**config.mk**
```make
export PLATFORM = ihp-sg13g2
export DESIGN_NAME = diamond_hit_detector
export DESIGN_NICKNAME = d
export VERILOG_FILES = /design/src/rtl/diamond_hit_detector.sv
export SDC_FILE = /design/constraint.sdc
export NUM_CORES = 1
export LEC_CHECK = 0
export BUFFER_PORTS_ARGS = -buffer_cell sg13g2_buf_4
export CORE_AREA = 18 18 142 157
export CTS_CLUSTER_DIAMETER = 150
export DETAILED_ROUTE_END_ITERATION = 8
export DIE_AREA = 0 0 160 175
export GPL_ROUTABILITY_DRIVEN = 0
export SLEW_MARGIN = 25
export SYNTH_ARGS = -nofsm -noshare
export SYNTH_HDL_FRONTEND = slang
export SYNTH_SLANG_ARGS = --single-unit
```
**constraint.sdc**
```tcl
create_clock -name clk -period 1.4 [get_ports clk]
set_input_delay 0.14 -clock clk [delete_from_list [all_inputs] [get_ports clk]]
set_output_delay 0.14 -clock clk [all_outputs]
set_load 0.005 [all_outputs]
```
**src/rtl/diamond_hit_detector.sv**
```systemverilog
// Diamond collection detector: counts player/diamond overlap pixels per frame,
// then reports each newly collected diamond as a one-cycle pulse at frame start.

module diamond_hit_counter #(
  parameter int HIT_MIN_PIXELS = 4
) (
  input  logic clk,
  input  logic resetN,
  input  logic i_inc,
  input  logic i_clr,
  output logic o_hit
);

  logic [3:0] r_cnt;

  // Clear wins over increment; the counter sticks at 15 instead of wrapping.
  always_ff @(posedge clk or negedge resetN) begin
    if (!resetN)                    r_cnt <= '0;
    else if (i_clr)                 r_cnt <= '0;
    else if (i_inc && r_cnt != 4'hF) r_cnt <= r_cnt + 4'd1;
  end

  assign o_hit = (r_cnt >= 4'(HIT_MIN_PIXELS));

endmodule

module diamond_hit_detector #(
  parameter int NUM_DIAMONDS   = 8,
  parameter int HIT_MIN_PIXELS = 4
) (
  input  logic                    clk,
  input  logic                    resetN,
  input  logic                    startOfFrame,
  input  logic                    drawingRequestBumpy,
  input  logic                    drawingRequestDiamond,
  input  logic [2:0]              diamondId,
  input  logic                    levelClear,
  output logic                    SHP_bumpyDiamond,
  output logic [2:0]              hitId,
  output logic [NUM_DIAMONDS-1:0] collectedMask,
  output logic                    allCollected
);

  typedef enum logic {SCAN, REPORT} state_t;

  state_t                  r_state;
  logic [NUM_DIAMONDS-1:0] r_pending;
  logic [NUM_DIAMONDS-1:0] w_inc;
  logic [NUM_DIAMONDS-1:0] w_hit;
  logic [NUM_DIAMONDS-1:0] w_hits;
  logic [NUM_DIAMONDS-1:0] w_src;
  logic [NUM_DIAMONDS-1:0] w_pick;
  logic [2:0]              w_pick_id;
  logic                    w_scan;
  logic                    w_ovl;
  logic                    w_clr;

  assign w_scan = (r_state == SCAN);
  assign w_ovl  = w_scan & drawingRequestBumpy & drawingRequestDiamond;
  assign w_clr  = levelClear | (w_scan & startOfFrame);

  // Ids at or above NUM_DIAMONDS match no lane and are dropped naturally.
  genvar gi;
  generate
    for (gi = 0; gi < NUM_DIAMONDS; gi++) begin : g_lane
      assign w_inc[gi] = w_ovl && (diamondId == 3'(gi)) && !collectedMask[gi];
      diamond_hit_counter #(.HIT_MIN_PIXELS(HIT_MIN_PIXELS)) u_cnt (
        .clk    (clk),
        .resetN (resetN),
        .i_inc  (w_inc[gi]),
        .i_clr  (w_clr),
        .o_hit  (w_hit[gi])
      );
    end
  endgenerate

  assign w_hits = w_hit & ~collectedMask;
  // At frame start the first hit is emitted straight from the fresh hit set.
  assign w_src  = w_scan ? w_hits : r_pending;
  assign w_pick = w_src & (~w_src + 1'b1);

  always_comb begin
    w_pick_id = '0;
    for (int i = NUM_DIAMONDS - 1; i >= 0; i--)
      if (w_src[i]) w_pick_id = 3'(i);
  end

  always_ff @(posedge clk or negedge resetN) begin
    if (!resetN) begin
      r_state          <= SCAN;
      r_pending        <= '0;
      SHP_bumpyDiamond <= 1'b0;
      hitId            <= '0;
      collectedMask    <= '0;
    end else if (levelClear) begin
      r_state          <= SCAN;
      r_pending        <= '0;
      SHP_bumpyDiamond <= 1'b0;
      collectedMask    <= '0;
    end else begin
      case (r_state)
        SCAN: begin
          if (startOfFrame && |w_hits) begin
            r_state          <= REPORT;
            SHP_bumpyDiamond <= 1'b1;
            hitId            <= w_pick_id;
            collectedMask    <= collectedMask | w_pick;
            r_pending        <= w_hits & ~w_pick;
          end else begin
            SHP_bumpyDiamond <= 1'b0;
          end
        end
        REPORT: begin
          if (|r_pending) begin
            SHP_bumpyDiamond <= 1'b1;
            hitId            <= w_pick_id;
            collectedMask    <= collectedMask | w_pick;
            r_pending        <= r_pending & ~w_pick;
          end else begin
            SHP_bumpyDiamond <= 1'b0;
            r_state          <= SCAN;
          end
        end
      endcase
    end
  end

  always_ff @(posedge clk or negedge resetN) begin
    if (!resetN) allCollected <= 1'b0;
    else         allCollected <= &collectedMask;
  end

endmodule

```
==> impl_metrics.json, run 1 <==
{
  "status": "finished, final reports clean",
  "postSynthAreaPerCell_sq_um": 16.1,
  "critPathKind": "flop to flop",
  "yosys-top-cells-area": "dfrbpq_1, nor2_1, a21oi_1",
  "final_core_util": 0.336,
  "yosysMostFrequentCell": "dfrbpq_1",
  "grt_max_degree": 9,
  "htree_levels": 3,
  "start_util": 0.295,
  "synthTopCellsByCount": "dfrbpq_1, nor2_1, a21oi_1, o21ai_1, nand2_1",
  "grt_usage": 0.0485,
  "cp.arrival_ps": 1410,
  "cts_tree": "done",
  "clock_latency_ps": 250,
  "num_rows": 36,
  "dp_hpwl_mm": 7.44,
  "instances_no_fill": 367,
  "worst_ep_required_time_ps": 1520,
  "via_per_inst": 6.44,
  "n_tap_cell": 0,
  "gr-total-overflow": 0,
  "drive_gt1_frac": 0.125,
  "die_w_um": 160,
  "areaGrowthSynthToFinish_pct": 14.0,
  "grt_pass1_wl_mm": 15.4,
  "vias": 2364,
  "nNetsFinal": 374,
  "root_buffer": "buf_4",
  "dieArea_sq_mm": 0.0280,
  "netlist_area_sq_mm": 0.00495,
  "hold-worst-slack_ps": 75.8,
  "portBuffers": 21,
  "synth_top_area_share": 0.514,
  "ys_seq_area_frac": 0.514,
  "endpoint_kind": "flop",
  "peakVddDrop_v": 0.00417,
  "max_cap_violations": 0,
  "synth_top_flop_cell": "dfrbpq_1",
  "yosysTopAreaCell": "dfrbpq_1",
  "power_density_mw_per_mm2": 477,
  "p_leak_uw": 0.715,
  "synth.ff_latch_count": 52,
  "ant_nets": 0,
  "clkSlewWorstSetupHoldPaths_ps": 60,
  "drcViolationCount": 0,
  "dp.cells": 351,
  "numCtsBuffers": 9,
  "rsz0062_at_grt": "true",
  "wl_per_cell_um": 25.8,
  "num_io_pins": 22,
  "ys_types": 32,
  "drv_fanout": 0,
  "worst_setup_path_start_kind": "flop",
  "die-height_um": 175,
  "worst_pin_slew_ps": 306,
  "hold_class": "input pin to flop",
  "finalSetupViolCount": 0,
  "period_share": 0.922,
  "cts.path.max_buffers": 2,
  "fmax_mhz": 774,
  "slew_violations": 0,
  "num_antenna_cells": 0,
  "cts.sinks": 52,
  "min_period_ps": 1290,
  "maxSlewHeadroom": 0.878,
  "coreArea_sq_mm": 0.0168,
  "fin_skew_ps": 12.1,
  "drt_wl_total_mm": 9.47,
  "syn_nets": 317,
  "hold_viol": 0,
  "drtIter0Drc": 135,
  "drt-pass1-iter-count": 4,
  "yosysWarnings": 1,
  "critPathMaxFanout": 6,
  "synthCells": 308,
  "antenna_found_initial": 0,
  "grt_pass1_vias": 2362
}
-- metrics by stage --
stage | setup TNS, ps | area (sq um) | power [uW] | setup slack, ps
final | 0 | 5640 | 2690 | 109
after detailed placement | 0 | 5440 | 2140 | 103
after floorplan | 0 | 4950 | 2080 | 203
after global routing | -17.0 | 5640 | 2770 | -17.0
after CTS | 0 | 5590 | 2710 | 86.3
after global placement | 0 | 5440 | 2140 | 117
-- metal layers --
metal / track usage / up-vias / routed length (um)
Metal1: - / 1231 / -
Metal3: 0.0709 / 50 / 4080
Metal4: 0 / 0 / 307
Metal5: 0 / - / 0
Metal2: 0.130 / 1083 / 5080
-- report_power, final --
part / total, uW / internal [uW] / switching [uW]
Clock: 581 / 246 / 335
Combinational: 97.5 / 39.5 / 58.0
Sequential: 2010 / 2010 / 3.23
Total: 2690 / 2300 / 396
-- logic make-up (layout without fill, tap and decap cells) --
| family | Yosys count | count (layout) | synth area share |
|---|---|---|---|
| AOI/OAI and AO/OA | 65 | 65 | 0.127 |
| xor gates and xnor gates | 8 | 8 | 0.0234 |
| buffers and inverters | 29 | 88 | 0.0392 |
| DFF | 52 | 52 | 0.514 |
| muxes | 7 | 7 | 0.0256 |
| and+or+nand+nor | 147 | 147 | 0.271 |
-- what timing repair did --
item / in CTS / in global routing
gates resized for setup: 0 / 5
setup buffers: 0 / 3
hold buffers: 0 / 0
setup endpoints to repair: 0 / 11
hold endpoints to repair: 0 / 0
-- cell usage in the layout, fill, tap and decap left out --
cell      count
a22oi_1       5
or2_1         7
inv_1        23
nand2b_1      2
a21oi_1      28
buf_1        26
or3_1         2
a221oi_1      1
nand3_1      17
nor3_2        2
nand4_1       8
xnor2_1       3
nor2_1       39
and4_1        6
nand3b_1      2
nor4_1        4
buf_4        33
dfrbpq_1     52
and3_1        3
xor2_1        5
o21ai_1      24
inv_4         2
a21o_1        5
buf_2         3
or4_1         2
nand2_1      22
mux2_1        7
nor4_2        2
nor3_1       11
nand2_2       1
nor2b_1       4
and2_1       13
a21oi_2       2
buf_8         1
-- flip-flops by register name (all words and copies together) (netlist names) --
name	count
g_lane.u_cnt.r_cnt	32
hitId	3
r_pending	7
r_state	1
collectedMask	8
allCollected	1
-- worst paths after layout --
check	start	endpoint	slack, ps	cells after the start
worst max register to register	g_lane[1].u_cnt.r_cnt[2]	r_pending[6]	110	7
worst min register to register	g_lane[7].u_cnt.r_cnt[0]	g_lane[7].u_cnt.r_cnt[0]	290	2
min in group asynchronous	resetN	hitId[2]	100	1
worst min-delay path	levelClear	collectedMask[0]	80	2
max in group asynchronous	resetN	g_lane[4].u_cnt.r_cnt[1]	830	3
worst max-delay path	g_lane[1].u_cnt.r_cnt[2]	r_pending[6]	110	7
-- worst max-delay path, cell delays in order, from the launching register on --
cell and delay, ps:
dfrbpq_1 230, nor2_1 150, nor2_1 90, nor4_2 180, a21oi_2 120, o21ai_1 190, buf_1 140, o21ai_1 80
-- final cells by class --
type / instances / area, sq um
Inverter: 21 / 125
Timing Repair Buffer: 54 / 588
Sequential cell: 52 / 2550
Multi-Input combinational cell: 227 / 2230
Clock inverter: 4 / 21.8
Clock buffer: 9 / 131
Fill cell: 1122 / 11100
(Power assumes the default switching activity.)
==> run 2: changes to the inputs <==
Settings changed: RECOVER_POWER set to 50.
==> impl_metrics.json, run 2 (same netlist as run 1, synthesis figures left out) <==
{
  "die-height_um": 175,
  "post-place-ws_ps": 103,
  "worst-path-buf-inv": 1,
  "wl_metal4_um": 362,
  "ant_nets": 0,
  "grt_pass1_wl_mm": 15.4,
  "coreArea_sq_mm": 0.0168,
  "numCtsBuffers": 9,
  "post_dp_cell_area_sq_mm": 0.00544,
  "htree_levels": 3,
  "critPathMaxFanout": 6,
  "areaGrowthSynthToFinish_pct": 13.7,
  "num_io_pins": 22,
  "maxSlewHeadroom": 0.875,
  "final_cell_area_sq_mm": 0.00563,
  "fmax_mhz": 775,
  "critPathMaxStageDelay_ps": 230,
  "n_tap_cell": 0,
  "p_leak_uw": 0.714,
  "regMostFlops": "g_lane.u_cnt.r_cnt",
  "wl_metal3_mm": 4.11,
  "mostFrequentLayoutCells": "dfrbpq_1, nor2_1, buf_1",
  "hp-start": "levelClear",
  "endpoint_kind": "flop",
  "setup-tns-final_ps": 0,
  "min_to": "collectedMask[0]",
  "max_cap_violations": 0,
  "drcViolationCount": 0,
  "cts.path.max_buffers": 2,
  "cts.sinks": 52,
  "nNetsFinal": 374,
  "hold_buffers": 0,
  "drtIter0Drc": 140,
  "worst_setup_path_start_kind": "flop",
  "period_share": 0.921,
  "root_buffer": "buf_4",
  "cts_tree": "done",
  "grt_max_degree": 9,
  "drv_fanout": 0,
  "largest_reg_flops": 32,
  "hold_class": "input pin to flop",
  "antenna_found_initial": 0,
  "path_cells": "nor2_1 -> nor2_1 -> nor4_2 -> a21oi_2 -> o21ai_1 -> buf_1 -> o21ai_1",
  "rrSetupSlack_ps": 110,
  "power_density_mw_per_mm2": 477,
  "finalSetupViolCount": 0,
  "via_per_inst": 6.46,
  "fillCellCount": 1121,
  "wl_metal2_mm": 5.05,
  "vias": 2371,
  "peakVddDrop_v": 0.00417,
  "cp.arrival_ps": 1410,
  "clock_latency_ps": 250,
  "grt_pass1_vias": 2362,
  "num_rows": 36,
  "whs_path_depth": 2,
  "clkSlewWorstSetupHoldPaths_ps": 60,
  "rsz0062_at_grt": "true",
  "rr_endpoint": "r_pending[6]",
  "min_period_ps": 1290,
  "critPathKind": "flop to flop",
  "dp_hpwl_mm": 7.44,
  "worst_pin_slew_ps": 315,
  "crit_slowest_cell": "dfrbpq_1",
  "gr-total-overflow": 0,
  "status": "finished, final reports clean",
  "start_util": 0.295,
  "wl_per_cell_um": 25.9,
  "drt-pass1-iter-count": 4,
  "reg2reg_from": "g_lane[1].u_cnt.r_cnt[2]",
  "grt_usage": 0.0485,
  "hold_viol": 0,
  "worst_slack_ps": 110,
  "drt_wl_total_mm": 9.52,
  "drive_gt1_frac": 0.104,
  "final_core_util": 0.336,
  "final_common_cell": "dfrbpq_1",
  "dieArea_sq_mm": 0.0280,
  "path_delay_family": "simple AND/OR/NAND/NOR gates",
  "top_regs": "g_lane.u_cnt.r_cnt x32, collectedMask x8, r_pending x7",
  "fin_skew_ps": 12.8,
  "die_w_um": 160,
  "reg2reg_depth": 7,
  "slew_violations": 0,
  "num_antenna_cells": 0,
  "portBuffers": 21,
  "worst_ep_required_time_ps": 1520
}
==> run 2: changes by cell type in the layout (fill, tap and decap cells not counted), sizes merged <==
cell | previous run | this run
dlygate4sd2 | 0 | 5
buf | 63 | 58
==> run 2: cell type report <==
type,count,area [sq um],area share
flip-flops and latches,52,2550,0.452
multi-input cells,227,2230,0.396
clock buffers,9,131,0.0232
repair buffers,54,577,0.102
inverters,21,125,0.0222
clock inverters,4,21.8,0.00386
==> run 2: worst max path at each step <==
stage | start | cells after the start | slack, ps | end
after global placement | r_state | 9 | 120 | hitId[0]
after floorplan | g_lane[3].u_cnt.r_cnt[2] | 6 | 200 | r_pending[2]
after CTS | r_state | 6 | 90 | g_lane[5].u_cnt.r_cnt[2]
after detailed placement | r_state | 6 | 100 | g_lane[5].u_cnt.r_cnt[2]
final | g_lane[1].u_cnt.r_cnt[2] | 7 | 110 | r_pending[6]
after global routing | g_lane[0].u_cnt.r_cnt[2] | 7 | -20 | r_pending[7]
==> run 2: timing repair <==
| item | in CTS | in global routing |
|---|---|---|
| resized for setup | 0 | 5 |
| endpoints found under the setup margin | 0 | 11 |
| setup buffers | 0 | 3 |
==> run 2: where the power goes <==
group | switching [uW] | internal [uW] | total, uW
combinational | 58.2 | 36.7 | 94.9
clock | 334 | 246 | 580
sequential | 2.59 | 2010 | 2010
total | 394 | 2290 | 2690
==> run 2: routing by layer <==
metal   global-route usage  share of wire  vias to the layer above
Metal2               0.130           0.53                     1077
Metal5                   0              0                        -
Metal3              0.0709           0.43                       62
Metal4                   0          0.038                        0
Metal1                   -              -                     1232
==> run 2: metrics by stage <==
step / hold slack (ps) / instances / power (uW)
after CTS: 66.3 / 364 / 2710
after detailed placement: 279 / 351 / 2140
after global routing: 57.6 / 367 / 2770
after global placement: 280 / 351 / 2140
after floorplan: 237 / 308 / 2080
final: 73.9 / 367 / 2690
==> run 3: changes to the inputs <==
Settings changed: RECOVER_POWER 50 to unset.
Clock period 1.4 ns to 1.5 ns, I/O delays scaled along.
==> impl_metrics.json, run 3 (same netlist as run 1, synthesis figures left out) <==
{
  "status": "finished, final reports clean",
  "worst_ep_required_time_ps": 1630,
  "sw_frac_of_total": 0.143,
  "gr-total-overflow": 0,
  "drt-pass1-iter-count": 4,
  "max_cap_violations": 0,
  "grt_max_degree": 9,
  "reg2reg_from": "g_lane[3].u_cnt.r_cnt[2]",
  "hold_class": "input pin to flop",
  "drt_wl_total_mm": 9.39,
  "regMostFlops": "g_lane.u_cnt.r_cnt",
  "areaGrowthSynthToFinish_pct": 12.5,
  "fmax_mhz": 721,
  "worst-path-buf-inv": 1,
  "ant_nets": 0,
  "grt_usage": 0.0473,
  "wl_metal2_mm": 4.95,
  "peakVddDrop_v": 0.00312,
  "slew_violations": 0,
  "regArea_sq_mm": 0.00255,
  "hold_viol": 0,
  "wl_metal3_mm": 4.08,
  "worst_slack_ps": 112,
  "critPathMaxFanout": 7,
  "cp.arrival_ps": 1520,
  "vias": 2356,
  "rr_endpoint": "collectedMask[4]",
  "wl_metal4_um": 355,
  "dieArea_sq_mm": 0.0280,
  "post-place-ws_ps": 70.4,
  "drcViolationCount": 0,
  "p_leak_uw": 0.720,
  "cts.sinks": 52,
  "coreArea_sq_mm": 0.0168,
  "via_per_inst": 6.51,
  "p_int_uw": 2140,
  "largest_reg_flops": 32,
  "clkSlewWorstSetupHoldPaths_ps": 50,
  "critPathMaxStageDelay_ps": 250,
  "rrSetupSlack_ps": 110,
  "start_util": 0.295,
  "num_antenna_cells": 0,
  "critPathKind": "flop to flop",
  "min_period_ps": 1390,
  "drv_fanout": 0,
  "path_delay_family": "simple AND/OR/NAND/NOR gates",
  "whs_path_depth": 2,
  "worst_setup_path_start_kind": "flop",
  "setup-tns-final_ps": 0,
  "maxSlewHeadroom": 0.840,
  "power_frac_seq": 0.753,
  "num_rows": 36,
  "n_tap_cell": 0,
  "multiInputGateArea_sq_mm": 0.00222,
  "finalSetupViolCount": 0,
  "grt_pass1_wl_mm": 14.9,
  "die-height_um": 175,
  "grt_pass1_vias": 2375,
  "root_buffer": "buf_4",
  "die_w_um": 160,
  "fillCellCount": 1112,
  "reg2reg_depth": 7,
  "drtIter0Drc": 110,
  "period_share": 0.925,
  "power_density_mw_per_mm2": 448,
  "final_common_cell": "dfrbpq_1",
  "portBuffers": 21,
  "combinationalPowerShare": 0.035,
  "fin_skew_ps": 6.15,
  "netSwitchingPower_uw": 357,
  "cp.depth": 7,
  "clock_latency_ps": 240,
  "cts.path.max_buffers": 2,
  "clkPwrFrac": 0.212,
  "maxUsedRoutingLayer": "Metal4",
  "num_io_pins": 22,
  "endpoint_kind": "flop",
  "dp_hpwl_mm": 7.35,
  "crit_slowest_cell": "nor3_2",
  "numCtsBuffers": 9,
  "top_regs": "g_lane.u_cnt.r_cnt x32, collectedMask x8, r_pending x7",
  "antenna_found_initial": 0,
  "wl_per_cell_um": 25.9,
  "rsz0062_at_grt": "false",
  "mostFrequentLayoutCells": "dfrbpq_1, nor2_1, buf_4",
  "cts_tree": "done",
  "path_cells": "or2_1 -> nor2b_1 -> nor4_2 -> a21oi_2 -> nor3_2 -> buf_1 -> o21ai_1",
  "min_to": "collectedMask[0]",
  "final_core_util": 0.332,
  "drive_gt1_frac": 0.124,
  "hp-start": "levelClear",
  "worst_pin_slew_ps": 401,
  "nNetsFinal": 369,
  "htree_levels": 3
}
-- run 3: worst max-delay path by stage --
stage / start / end
floorplan: g_lane[3].u_cnt.r_cnt[2] / r_pending[2]
global placement: r_state / g_lane[7].u_cnt.r_cnt[2]
detailed placement: r_state / g_lane[7].u_cnt.r_cnt[2]
CTS: r_state / g_lane[7].u_cnt.r_cnt[2]
global route: g_lane[1].u_cnt.r_cnt[2] / collectedMask[4]
finish: g_lane[3].u_cnt.r_cnt[2] / collectedMask[4]
-- run 3: repair_timing --
item	4_1_cts	5_1_grt
endpoints found under the setup margin	0	10
setup buffers	0	6
hold buffers	0	0
gates resized for setup	0	2
-- run 3: cell type report --
type                            count  share of cell area
Multi-Input combinational cell    227               0.398
Sequential cell                    52               0.457
Timing Repair Buffer               49              0.0945
Clock inverter                      4             0.00391
Inverter                           21              0.0225
Clock buffer                        9              0.0235
-- run 3: per-stage QoR --
stage | hold slack (ps) | cell area [sq um] | cells | total power [uW]
after global placement | 276 | 5360 | 343 | 1990
final | 91.7 | 5570 | 362 | 2500
after global routing | 75.4 | 5570 | 362 | 2580
after floorplan | 247 | 4950 | 308 | 1940
after detailed placement | 279 | 5360 | 343 | 1990
after CTS | 84.3 | 5510 | 356 | 2510
-- run 3: layer usage --
metal / vias up / track usage
Metal1: 1220 / -
Metal2: 1078 / 0.119
Metal3: 58 / 0.0724
Metal4: 0 / 0.00389
Metal5: - / 0
-- run 3: power groups by stage --
stage / combinational [uW] / clock (uW) / sequential [uW]
CTS: 87.5 / 546 / 1880
global route: 97.5 / 601 / 1880
finish: 87.2 / 531 / 1880
global placement: 86.4 / 0 / 1910
floorplan: 29.9 / 0 / 1910
detailed placement: 86.9 / 0 / 1910
